==> src/rtl/fetch_stage.sv <==
// Instruction-fetch stage: PC register and IF/ID pipeline register with stall, flush and branch redirect.
// pc drives instruction memory directly; instr_in is expected back in the same cycle.
module fetch_stage #(
  parameter int                     PC_WIDTH    = 8,
  parameter int                     INSTR_WIDTH = 32,
  parameter int                     PC_STEP     = 1,
  parameter logic [PC_WIDTH-1:0]    RESET_PC    = '0,
  parameter logic [INSTR_WIDTH-1:0] NOP_INSTR   = '0
) (
  input  logic                   clock,
  input  logic                   reset,
  input  logic                   stall,
  input  logic                   flush,
  input  logic                   branch_taken,
  input  logic [PC_WIDTH-1:0]    branch_target,
  input  logic [INSTR_WIDTH-1:0] instr_in,
  output logic [PC_WIDTH-1:0]    pc,
  output logic [PC_WIDTH-1:0]    if_pc_out,
  output logic [PC_WIDTH-1:0]    if_pc_next_out,
  output logic [INSTR_WIDTH-1:0] if_instr_out,
  output logic                   if_valid_out
);

  localparam logic [PC_WIDTH-1:0] PC_STEP_W = PC_WIDTH'(PC_STEP);

  logic [PC_WIDTH-1:0] pc_plus;

  // Modulo 2^PC_WIDTH; the carry out is dropped on purpose.
  assign pc_plus = pc + PC_STEP_W;

  always_ff @(posedge clock) begin
    if (reset) begin
      pc <= RESET_PC;
    end else if (branch_taken) begin
      pc <= branch_target;
    end else if (!stall) begin
      pc <= pc_plus;
    end
  end

  // A redirect always bubbles IF/ID, even under stall, so the wrong-path word never reaches decode.
  always_ff @(posedge clock) begin
    if (reset || flush || branch_taken) begin
      if_pc_out      <= '0;
      if_pc_next_out <= '0;
      if_instr_out   <= NOP_INSTR;
      if_valid_out   <= 1'b0;
    end else if (!stall) begin
      if_pc_out      <= pc;
      if_pc_next_out <= pc_plus;
      if_instr_out   <= instr_in;
      if_valid_out   <= 1'b1;
    end
  end

endmodule

==> config.mk <==
export PLATFORM = ihp-sg13g2
export DESIGN_NAME = fetch_stage
export DESIGN_NICKNAME = d
export VERILOG_FILES = /design/src/rtl/fetch_stage.sv
export SDC_FILE = /design/constraint.sdc
export NUM_CORES = 1
export LEC_CHECK = 0
export BUFFER_PORTS_ARGS = -buffer_cell sg13g2_buf_2
export CAP_MARGIN = 20
export CORE_MARGIN = 20
export CORE_UTILIZATION = 49
export CTS_BUF_LIST = sg13g2_buf_4 sg13g2_buf_8
export CTS_CLUSTER_DIAMETER = 100
export DETAILED_ROUTE_END_ITERATION = 12
export GPL_TIMING_DRIVEN = 0
export HOLD_SLACK_MARGIN = 0.03
export PLACE_DENSITY = 0.81
export SLEW_MARGIN = 20
export SYNTH_ARGS = -nofsm -noshare
export SYNTH_HDL_FRONTEND = slang
export SYNTH_SLANG_ARGS = --single-unit
==> constraint.sdc <==
create_clock -name clock -period 1.1 [get_ports clock]
set_clock_uncertainty 0.1 [all_clocks]
set_input_delay 0.22 -clock clock [delete_from_list [all_inputs] [get_ports clock]]
set_output_delay 0.22 -clock clock [all_outputs]
set_load 0.01 [all_outputs]
==> ihp-sg13g2_excerpts/config.mk <==
# From ihp-sg13g2/config.mk (excerpt)
# A value set with ?= is a default, which the design's own settings replace.
export DONT_USE_CELLS += \
sg13g2_lgcp_1 \
sg13g2_sighold \
sg13g2_slgcp_1 \
sg13g2_dfrbp_2
export MIN_ROUTING_LAYER    ?= Metal2
export MAX_ROUTING_LAYER    ?= Metal5
==> ihp-sg13g2_excerpts/tech.lef <==
# From ihp-sg13g2/lef/sg13g2_tech.lef (excerpt)
LAYER Metal2
  TYPE ROUTING ;
  DIRECTION VERTICAL ;
  PITCH 0.48 ;
  WIDTH 0.20 ;
END Metal2
LAYER Metal3
  TYPE ROUTING ;
  DIRECTION HORIZONTAL ;
  PITCH 0.42 ;
  WIDTH 0.20 ;
END Metal3
LAYER Metal4
  TYPE ROUTING ;
  DIRECTION VERTICAL ;
  PITCH 0.48 ;
  WIDTH 0.20 ;
END Metal4
LAYER Metal5
  TYPE ROUTING ;
  DIRECTION HORIZONTAL ;
  PITCH 0.42 ;
  WIDTH 0.20 ;
END Metal5
# From ihp-sg13g2/lef/sg13g2_stdcell.lef (excerpt)
SITE CoreSite
  CLASS CORE ;
  SIZE 0.48 BY 3.78 ;
END CoreSite
==> ihp-sg13g2_excerpts/setRC.tcl <==
# From ihp-sg13g2/setRC.tcl (excerpt)
# kohm/um and pF/um, for estimates until the routed wires are extracted.
set_layer_rc -layer Metal2 -resistance 2.53519E-03 -capacitance 1.69121E-04
set_layer_rc -layer Metal3 -resistance 1.54329E-03 -capacitance 1.82832E-04
set_layer_rc -layer Metal4 -resistance 6.31424E-04 -capacitance 1.66454E-04
set_layer_rc -layer Metal5 -resistance 6.84051E-04 -capacitance 8.57431E-05
set_wire_rc -signal -resistance 2.07259E-03 -capacitance 1.73072E-04
set_wire_rc -clock -resistance 2.48603E-03 -capacitance 1.44812E-04
==> ihp-sg13g2_excerpts/cells.lib <==
/* Parts of the Liberty data used for synthesis and timing (excerpt, values as in the source). It
   holds, for a selection of cell families, the type with the most instances after synthesis. Some
   cells of the worst setup path after layout are included. Delay tables are given for some arcs of
   that path. Further tables are examples, with their first few index points only. Other cells,
   attributes and tables are omitted. */
/* ihp-sg13g2/lib/sg13g2_stdcell_typ_1p20V_25C.lib */
library (sg13g2_stdcell_typ_1p20V_25C) {
  delay_model : table_lookup;
  capacitive_load_unit (1,pf);
  leakage_power_unit : "1pW";
  time_unit : "1ns";
  voltage_unit : "1V";
  nom_temperature : 25;
  nom_voltage : 1.2;
  operating_conditions (sg13g2_stdcell_typ_1p20V_25C) {
    process : 1;
    temperature : 25;
    voltage : 1.2;
  }
  lu_table_template (TIMING_DELAY_7x7ds1) {
    variable_1 : input_net_transition;
    variable_2 : total_output_net_capacitance;
  }
  power_lut_template (passive_POWER_7x1ds1) {
    variable_1 : input_transition_time;
  }
  cell (sg13g2_a21oi_1) {
    area : 9.072;
    cell_leakage_power : 114.477;
    pin (Y) {
      direction : "output";
      function : "!((A1*A2)+B1)";
    }
    pin (A1) {
      direction : "input";
      capacitance : 0.00301392;
    }
    pin (A2) {
      direction : "input";
      capacitance : 0.00304949;
    }
    pin (B1) {
      direction : "input";
      capacitance : 0.00287829;
    }
  }
  cell (sg13g2_buf_1) {
    area : 7.2576;
    cell_leakage_power : 110.317;
    pin (X) {
      direction : "output";
      function : "A";
    }
    pin (A) {
      direction : "input";
      capacitance : 0.00226339;
    }
  }
  cell (sg13g2_buf_2) {
    area : 9.072;
    pin (X) {
      direction : "output";
      function : "A";
      timing () {
        related_pin : "A";
        timing_sense : positive_unate;
        timing_type : combinational;
        cell_fall (TIMING_DELAY_7x7ds1) {
          index_1 ("0.0186, 0.0966, 0.174, 0.3294, 0.6408, 1.263, 2.5074");
          index_2 ("0.001, 0.0468, 0.078, 0.1296, 0.216, 0.36, 0.6");
          values ( \
            "0.0610477, 0.122568, 0.157706, 0.215185, 0.311077, 0.470558, 0.736255", \
            "0.0973287, 0.160149, 0.195372, 0.252816, 0.348678, 0.508213, 0.773823", \
            "0.121182, 0.185907, 0.221283, 0.278717, 0.374545, 0.533945, 0.799671", \
            "0.154834, 0.224317, 0.259635, 0.317004, 0.4127, 0.572011, 0.837483", \
            "0.200369, 0.278554, 0.314848, 0.371552, 0.466412, 0.625818, 0.890958", \
            "0.25536, 0.348347, 0.386094, 0.442896, 0.537948, 0.696205, 0.961124", \
            "0.323575, 0.436744, 0.478766, 0.539276, 0.635419, 0.794093, 1.05872" \
          );
        }
      }
    }
    pin (A) {
      direction : "input";
      capacitance : 0.00261926;
    }
  }
  cell (sg13g2_dfrbpq_1) {
    area : 48.9888;
    cell_leakage_power : 510.516;
    pin (Q) {
      direction : "output";
      function : "IQ";
    }
    pin (CLK) {
      direction : "input";
      capacitance : 0.00276968;
      internal_power () {
        rise_power (passive_POWER_7x1ds1) {
          index_1 ("0.0186, 0.0966");
          values ( \
            "0.0110468, 0.0106605" \
          );
        }
      }
    }
    pin (D) {
      direction : "input";
      capacitance : 0.00141962;
    }
    pin (RESET_B) {
      direction : "input";
      capacitance : 0.00508666;
    }
    ff (IQ,IQN) {
      clear : "RESET_B'";
      clocked_on : "CLK";
      next_state : "D";
    }
  }
  cell (sg13g2_dfrbpq_2) {
    area : 50.8032;
    pin (Q) {
      direction : "output";
      function : "IQ";
      timing () {
        related_pin : "CLK";
        timing_sense : non_unate;
        timing_type : rising_edge;
        cell_rise (TIMING_DELAY_7x7ds1) {
          index_1 ("0.0186, 0.0966, 0.174, 0.3294, 0.6408, 1.263, 2.5074");
          index_2 ("0.001, 0.0468, 0.078, 0.1296, 0.216, 0.36, 0.6");
          values ( \
            "0.167479, 0.239245, 0.282804, 0.354412, 0.474129, 0.673521, 1.006", \
            "0.205028, 0.276785, 0.320311, 0.392013, 0.511729, 0.711206, 1.04357", \
            "0.230715, 0.302456, 0.345941, 0.417511, 0.537241, 0.736556, 1.0695", \
            "0.269105, 0.340814, 0.384362, 0.455974, 0.575667, 0.774967, 1.10725", \
            "0.3243, 0.396061, 0.439583, 0.511148, 0.630938, 0.830225, 1.16242", \
            "0.400433, 0.47233, 0.515871, 0.587529, 0.707205, 0.906748, 1.23883", \
            "0.502744, 0.575123, 0.618683, 0.690349, 0.810033, 1.00941, 1.34157" \
          );
        }
      }
    }
    pin (CLK) {
      direction : "input";
      capacitance : 0.00277906;
    }
    pin (D) {
      direction : "input";
      capacitance : 0.00142328;
    }
    pin (RESET_B) {
      direction : "input";
      capacitance : 0.00513072;
    }
    ff (IQ,IQN) {
      clear : "RESET_B'";
      clocked_on : "CLK";
      next_state : "D";
    }
  }
  cell (sg13g2_nand2_1) {
    area : 7.2576;
    cell_leakage_power : 81.2456;
    pin (Y) {
      direction : "output";
      function : "!(A*B)";
    }
    pin (A) {
      direction : "input";
      capacitance : 0.00288593;
    }
    pin (B) {
      direction : "input";
      capacitance : 0.00297812;
    }
  }
  cell (sg13g2_o21ai_1) {
    area : 9.072;
    cell_leakage_power : 126.64;
    pin (Y) {
      direction : "output";
      function : "!((A1+A2)*B1)";
    }
    pin (A1) {
      direction : "input";
      capacitance : 0.00337155;
    }
    pin (A2) {
      direction : "input";
      capacitance : 0.0033406;
    }
    pin (B1) {
      direction : "input";
      capacitance : 0.00320963;
    }
  }
}
**Cells and area after synthesis, for the excerpt's cell types**

Cells by type:

| cell | count | area of all instances (um^2) |
|---|---|---|
| nand2_1 | 88 | 638.7 |
| dfrbpq_1 | 57 | 2792.4 |
| a21oi_1 | 54 | 489.9 |
| buf_1 | 14 | 101.6 |
| o21ai_1 | 11 | 99.8 |
| buf_2 | 3 | 27.2 |
| types not in the excerpt (17) | 42 | 444.5 |
| total | 269 | 4594.1 |

**Worst setup path after layout, arc by arc**

Loads are pin plus wire capacitance. Wire resistance can move a delay away from a plain table lookup.

- Path type: reg2reg
- Launch clock arrival: 0.3242 ns

Arcs:

| cell | timing arc | edge in and out | wire delay to the input (ns) | slew at the input (ns) | fanout | output load (pF) | arc delay (ns) |
|---|---|---|---|---|---|---|---|
| dfrbpq_2 | CLK -> Q | rise -> rise | 0.0000 | 0.0299 | 6 | 0.0322 | 0.2216 |
| nand4_1 | C -> Y | rise -> fall | 0.0005 | 0.0762 | 2 | 0.0101 | 0.1718 |
| buf_2 | A -> X | fall -> fall | 0.0002 | 0.1452 | 2 | 0.0109 | 0.1261 |
| nor3_2 | C -> Y | fall -> rise | 0.0002 | 0.0335 | 3 | 0.0156 | 0.1170 |
| xnor2_1 | B -> Y | rise -> rise | 0.0002 | 0.1339 | 1 | 0.0054 | 0.1240 |
| a21oi_1 | A2 -> Y | rise -> fall | 0.0001 | 0.0896 | 1 | 0.0039 | 0.0831 |

- Data arrival time: 1.1690 ns
- Data required time: 1.1975 ns
- Slack: 0.0285 ns

==> results.py <==
metrics = {
    "setup_path": {
        "crit_arrival_ns": 1.17,
        "critPathKind": "reg -> reg",
        "critPathMaxFanout": 6,
        "required_ns": 1.20,
        "startpoint_type": "register",
        "crit_path_end_kind": "register",
    },
    "route": {
        "drt_iter0_markers": 197,
        "dr.pass1.iters": 4,
        "wl_um": 13430,
        "routed_via_density": 5.258,
        "vias": 2734,
        "antenna_left": 0,
        "wl_per_cell_um": 25.83,
        "drc_errors": 0,
    },
    "place": {
        "dp_slack_ns": -0.2107,
        "gp_congestion": 0.5635,
        "dp_hpwl_um": 8376,
        "port_buffers": 100,
    },
    "clock_network": {
        "clk_latency_ns": 0.33,
        "cts-root-buf": "buf_4",
        "clk_pin_slew_ns": 0.03,
        "clkSinkCount": 57,
        "cts_made_buffers": 17,
        "cts.path.max_buffers": 2,
        "ctsHtreeMaxLevel": 4,
        "cts_tree": "built",
    },
    "global_routing": {
        "grt_max_degree": 17,
        "grt_first_pass_wirelength_um": 19960,
        "grt_pass1_vias": 2742,
        "grt_overflow": 0,
        "antenna_found_initial": 0,
        "grt_util_all_layers_pct": 9.786,
    },
    "logic_synthesis": {
        "synthTopCellsByArea": "dfrbpq_1, nand2_1, a21oi_1",
        "synth_seq_cells": 57,
        "yosysTopAreaCellShare_pct": 60.78,
        "synth_area_mm2": 0.004594,
        "avgSynthCellArea_um2": 17.08,
        "synth_flop_cell": "dfrbpq_1",
        "yosysWarnings": 1,
        "synth_cell_type_count": 23,
        "yosysTopAreaCell": "dfrbpq_1",
        "ys_seq_area_share_pct": 60.78,
        "netlist_instances": 269,
    },
    "cells_and_area": {
        "final_layout_size_suffix_gt1_share_pct": 24.62,
        "syn_to_final_growth_pct": 58.53,
        "diodes": 0,
        "nNetsFinal": 560,
    },
    "sta": {
        "setup_viol": 0,
        "final_max_slew_viol_count": 0,
        "drv_fanout": 1,
        "clock.fmax_mhz": 933.3,
        "slew_headroom_pct": 85.51,
        "hold_violations": 0,
        "worst_pin_slew_ns": 0.3632,
        "fin_ws_ns": 0.02850,
        "min_period_ns": 1.071,
        "period_share_pct": 97.41,
        "fin_hold_ws_ns": 0.05675,
    },
    "die": {
        "die_h_um": 136.8,
        "row_count": 24,
        "n_tap_cell": 0,
        "core-area_mm2": 0.008753,
        "start_util_pct": 52.49,
        "die_w_um": 136.8,
        "die_area_mm2": 0.01872,
        "ios": 102,
    },
    "power": {
        "internal-power_mw": 4.188,
        "p_clk_share_pct": 34.7,
        "power.switching_uw": 860.1,
        "combPwrFrac_pct": 8.0,
        "switching_share_pct": 17.04,
        "p_seq_share_pct": 57.3,
        "peakVddDrop_mv": 7.516,
        "p_per_area_mw_per_mm2": 693.1,
        "p_leak_nw": 157.4,
        "total_power_mw": 5.048,
    },
    "run": {
        "maxCapViolCount": 0,
    },
    "status": {
        "status": "complete, but fails checks",
        "violations": "fanout limit",
    },
    "min_path": {
        "hp-class": "in -> reg",
    },
}
path summary, 6_finish.rpt:
check,depth (start not counted),from,endpoint,slack [ns]
worst min register to register,2,if_pc_next_out[2]$_SDFFE_PP0N_,if_pc_next_out[2]$_SDFFE_PP0N_,0.20
worst max-delay path,5,pc[3]$_SDFFE_PP0P_,pc[6]$_SDFFE_PP0P_,0.03
worst min-delay path,4,branch_taken,pc[0]$_SDFFE_PP0P_,0.06
worst max register to register,5,pc[3]$_SDFFE_PP0P_,pc[6]$_SDFFE_PP0P_,0.03
Yosys cell counts (2+ instances only):
master    number
a21oi_1       54
a221oi_1       2
and3_1         4
buf_1         14
buf_2          3
dfrbpq_1      57
inv_1          5
nand2_1       88
nand2b_1       2
nand3_1        2
nor2_1         6
nor2b_1        2
nor3_1         3
o21ai_1       11
xnor2_1        7
xor2_1         2
layer usage:
metal | track usage [%] | vias up | wire, um
Metal5 | 0 | - | 19
Metal4 | 0.1967 | 2 | 642
Metal3 | 13.99 | 100 | 5470
Metal2 | 26.60 | 1254 | 7299
Metal1 | - | 1378 | -
power by group through the flow:
stage | sequential [mW] | combinational, mW | clock, mW
2_1_floorplan | 2.92 | 0.124 | 0
3_3_place_gp | 2.92 | 0.251 | 0
3_5_place_dp | 2.92 | 0.269 | 0
4_1_cts | 2.90 | 0.366 | 1.75
5_1_grt | 2.90 | 0.437 | 1.87
6_report | 2.89 | 0.403 | 1.75
worst max-delay path: stages, from the launching register on:
cell      delay [ns]
dfrbpq_2        0.22
nand4_1         0.17
buf_2           0.13
nor3_2          0.12
xnor2_1         0.12
a21oi_1         0.08
state kept, by name (all words and copies together), names as in the netlist:
name / count
if_instr_out: 32
if_pc_next_out: 8
if_pc_out: 8
pc: 8
if_valid_out: 1
stage by stage:
stage	setup TNS, ns	instances	cell area, um2	util [%]
3_5_place_dp	-6.763	440	6017	68.74
3_3_place_gp	-1.813	425	5908	67.50
4_1_cts	0	511	7194	82.19
5_1_grt	-0.1277	520	7283	83.21
2_1_floorplan	0	325	5000	-
6_report	0	520	7283	83.21
what timing repair did:
action | CTS | global route
hold endpoints to repair | 39 | 0
pin swaps | 2 | 2
hold buffers | 44 | 0
endpoints found under the setup margin | 4 | 2
gates resized for setup | 4 | 2
setup buffers | 3 | 9
layout by cell type, fill, tap and decap left out, types with 2 or more instances in the layout:
cell and count:
dlygate4sd3_1 44, buf_1 39, buf_8 17, dfrbpq_2 4
nor3_1 3, nand2_1 88, nor2_1 6, a221oi_1 2
nor2b_1 2, o21ai_1 11, and3_1 4, nand2b_1 2
nand3_1 2, buf_2 104, xnor2_1 7, tiehi 57
inv_1 12, a21oi_1 53, xor2_1 2, dfrbpq_1 53
final cells by class:
cell class | instances | area [um2]
clock inverter | 7 | 38.10
inverter | 5 | 27.22
buffer | 17 | 128.8
multi-input combinational | 189 | 1644
clock buffer | 17 | 391.9
fill | 299 | 1470
timing repair buffer | 171 | 1840
tie | 57 | 413.7
sequential | 57 | 2800
kinds of logic after synthesis:
group	after synthesis	share of synthesized area (%)
flops	57	60.78
buf+inv	22	3.397
simple gates	112	19.08
compound gates	68	13.74
xor+xnor	9	2.844
other cells	1	0.1580
(Power assumes the default switching activity.)
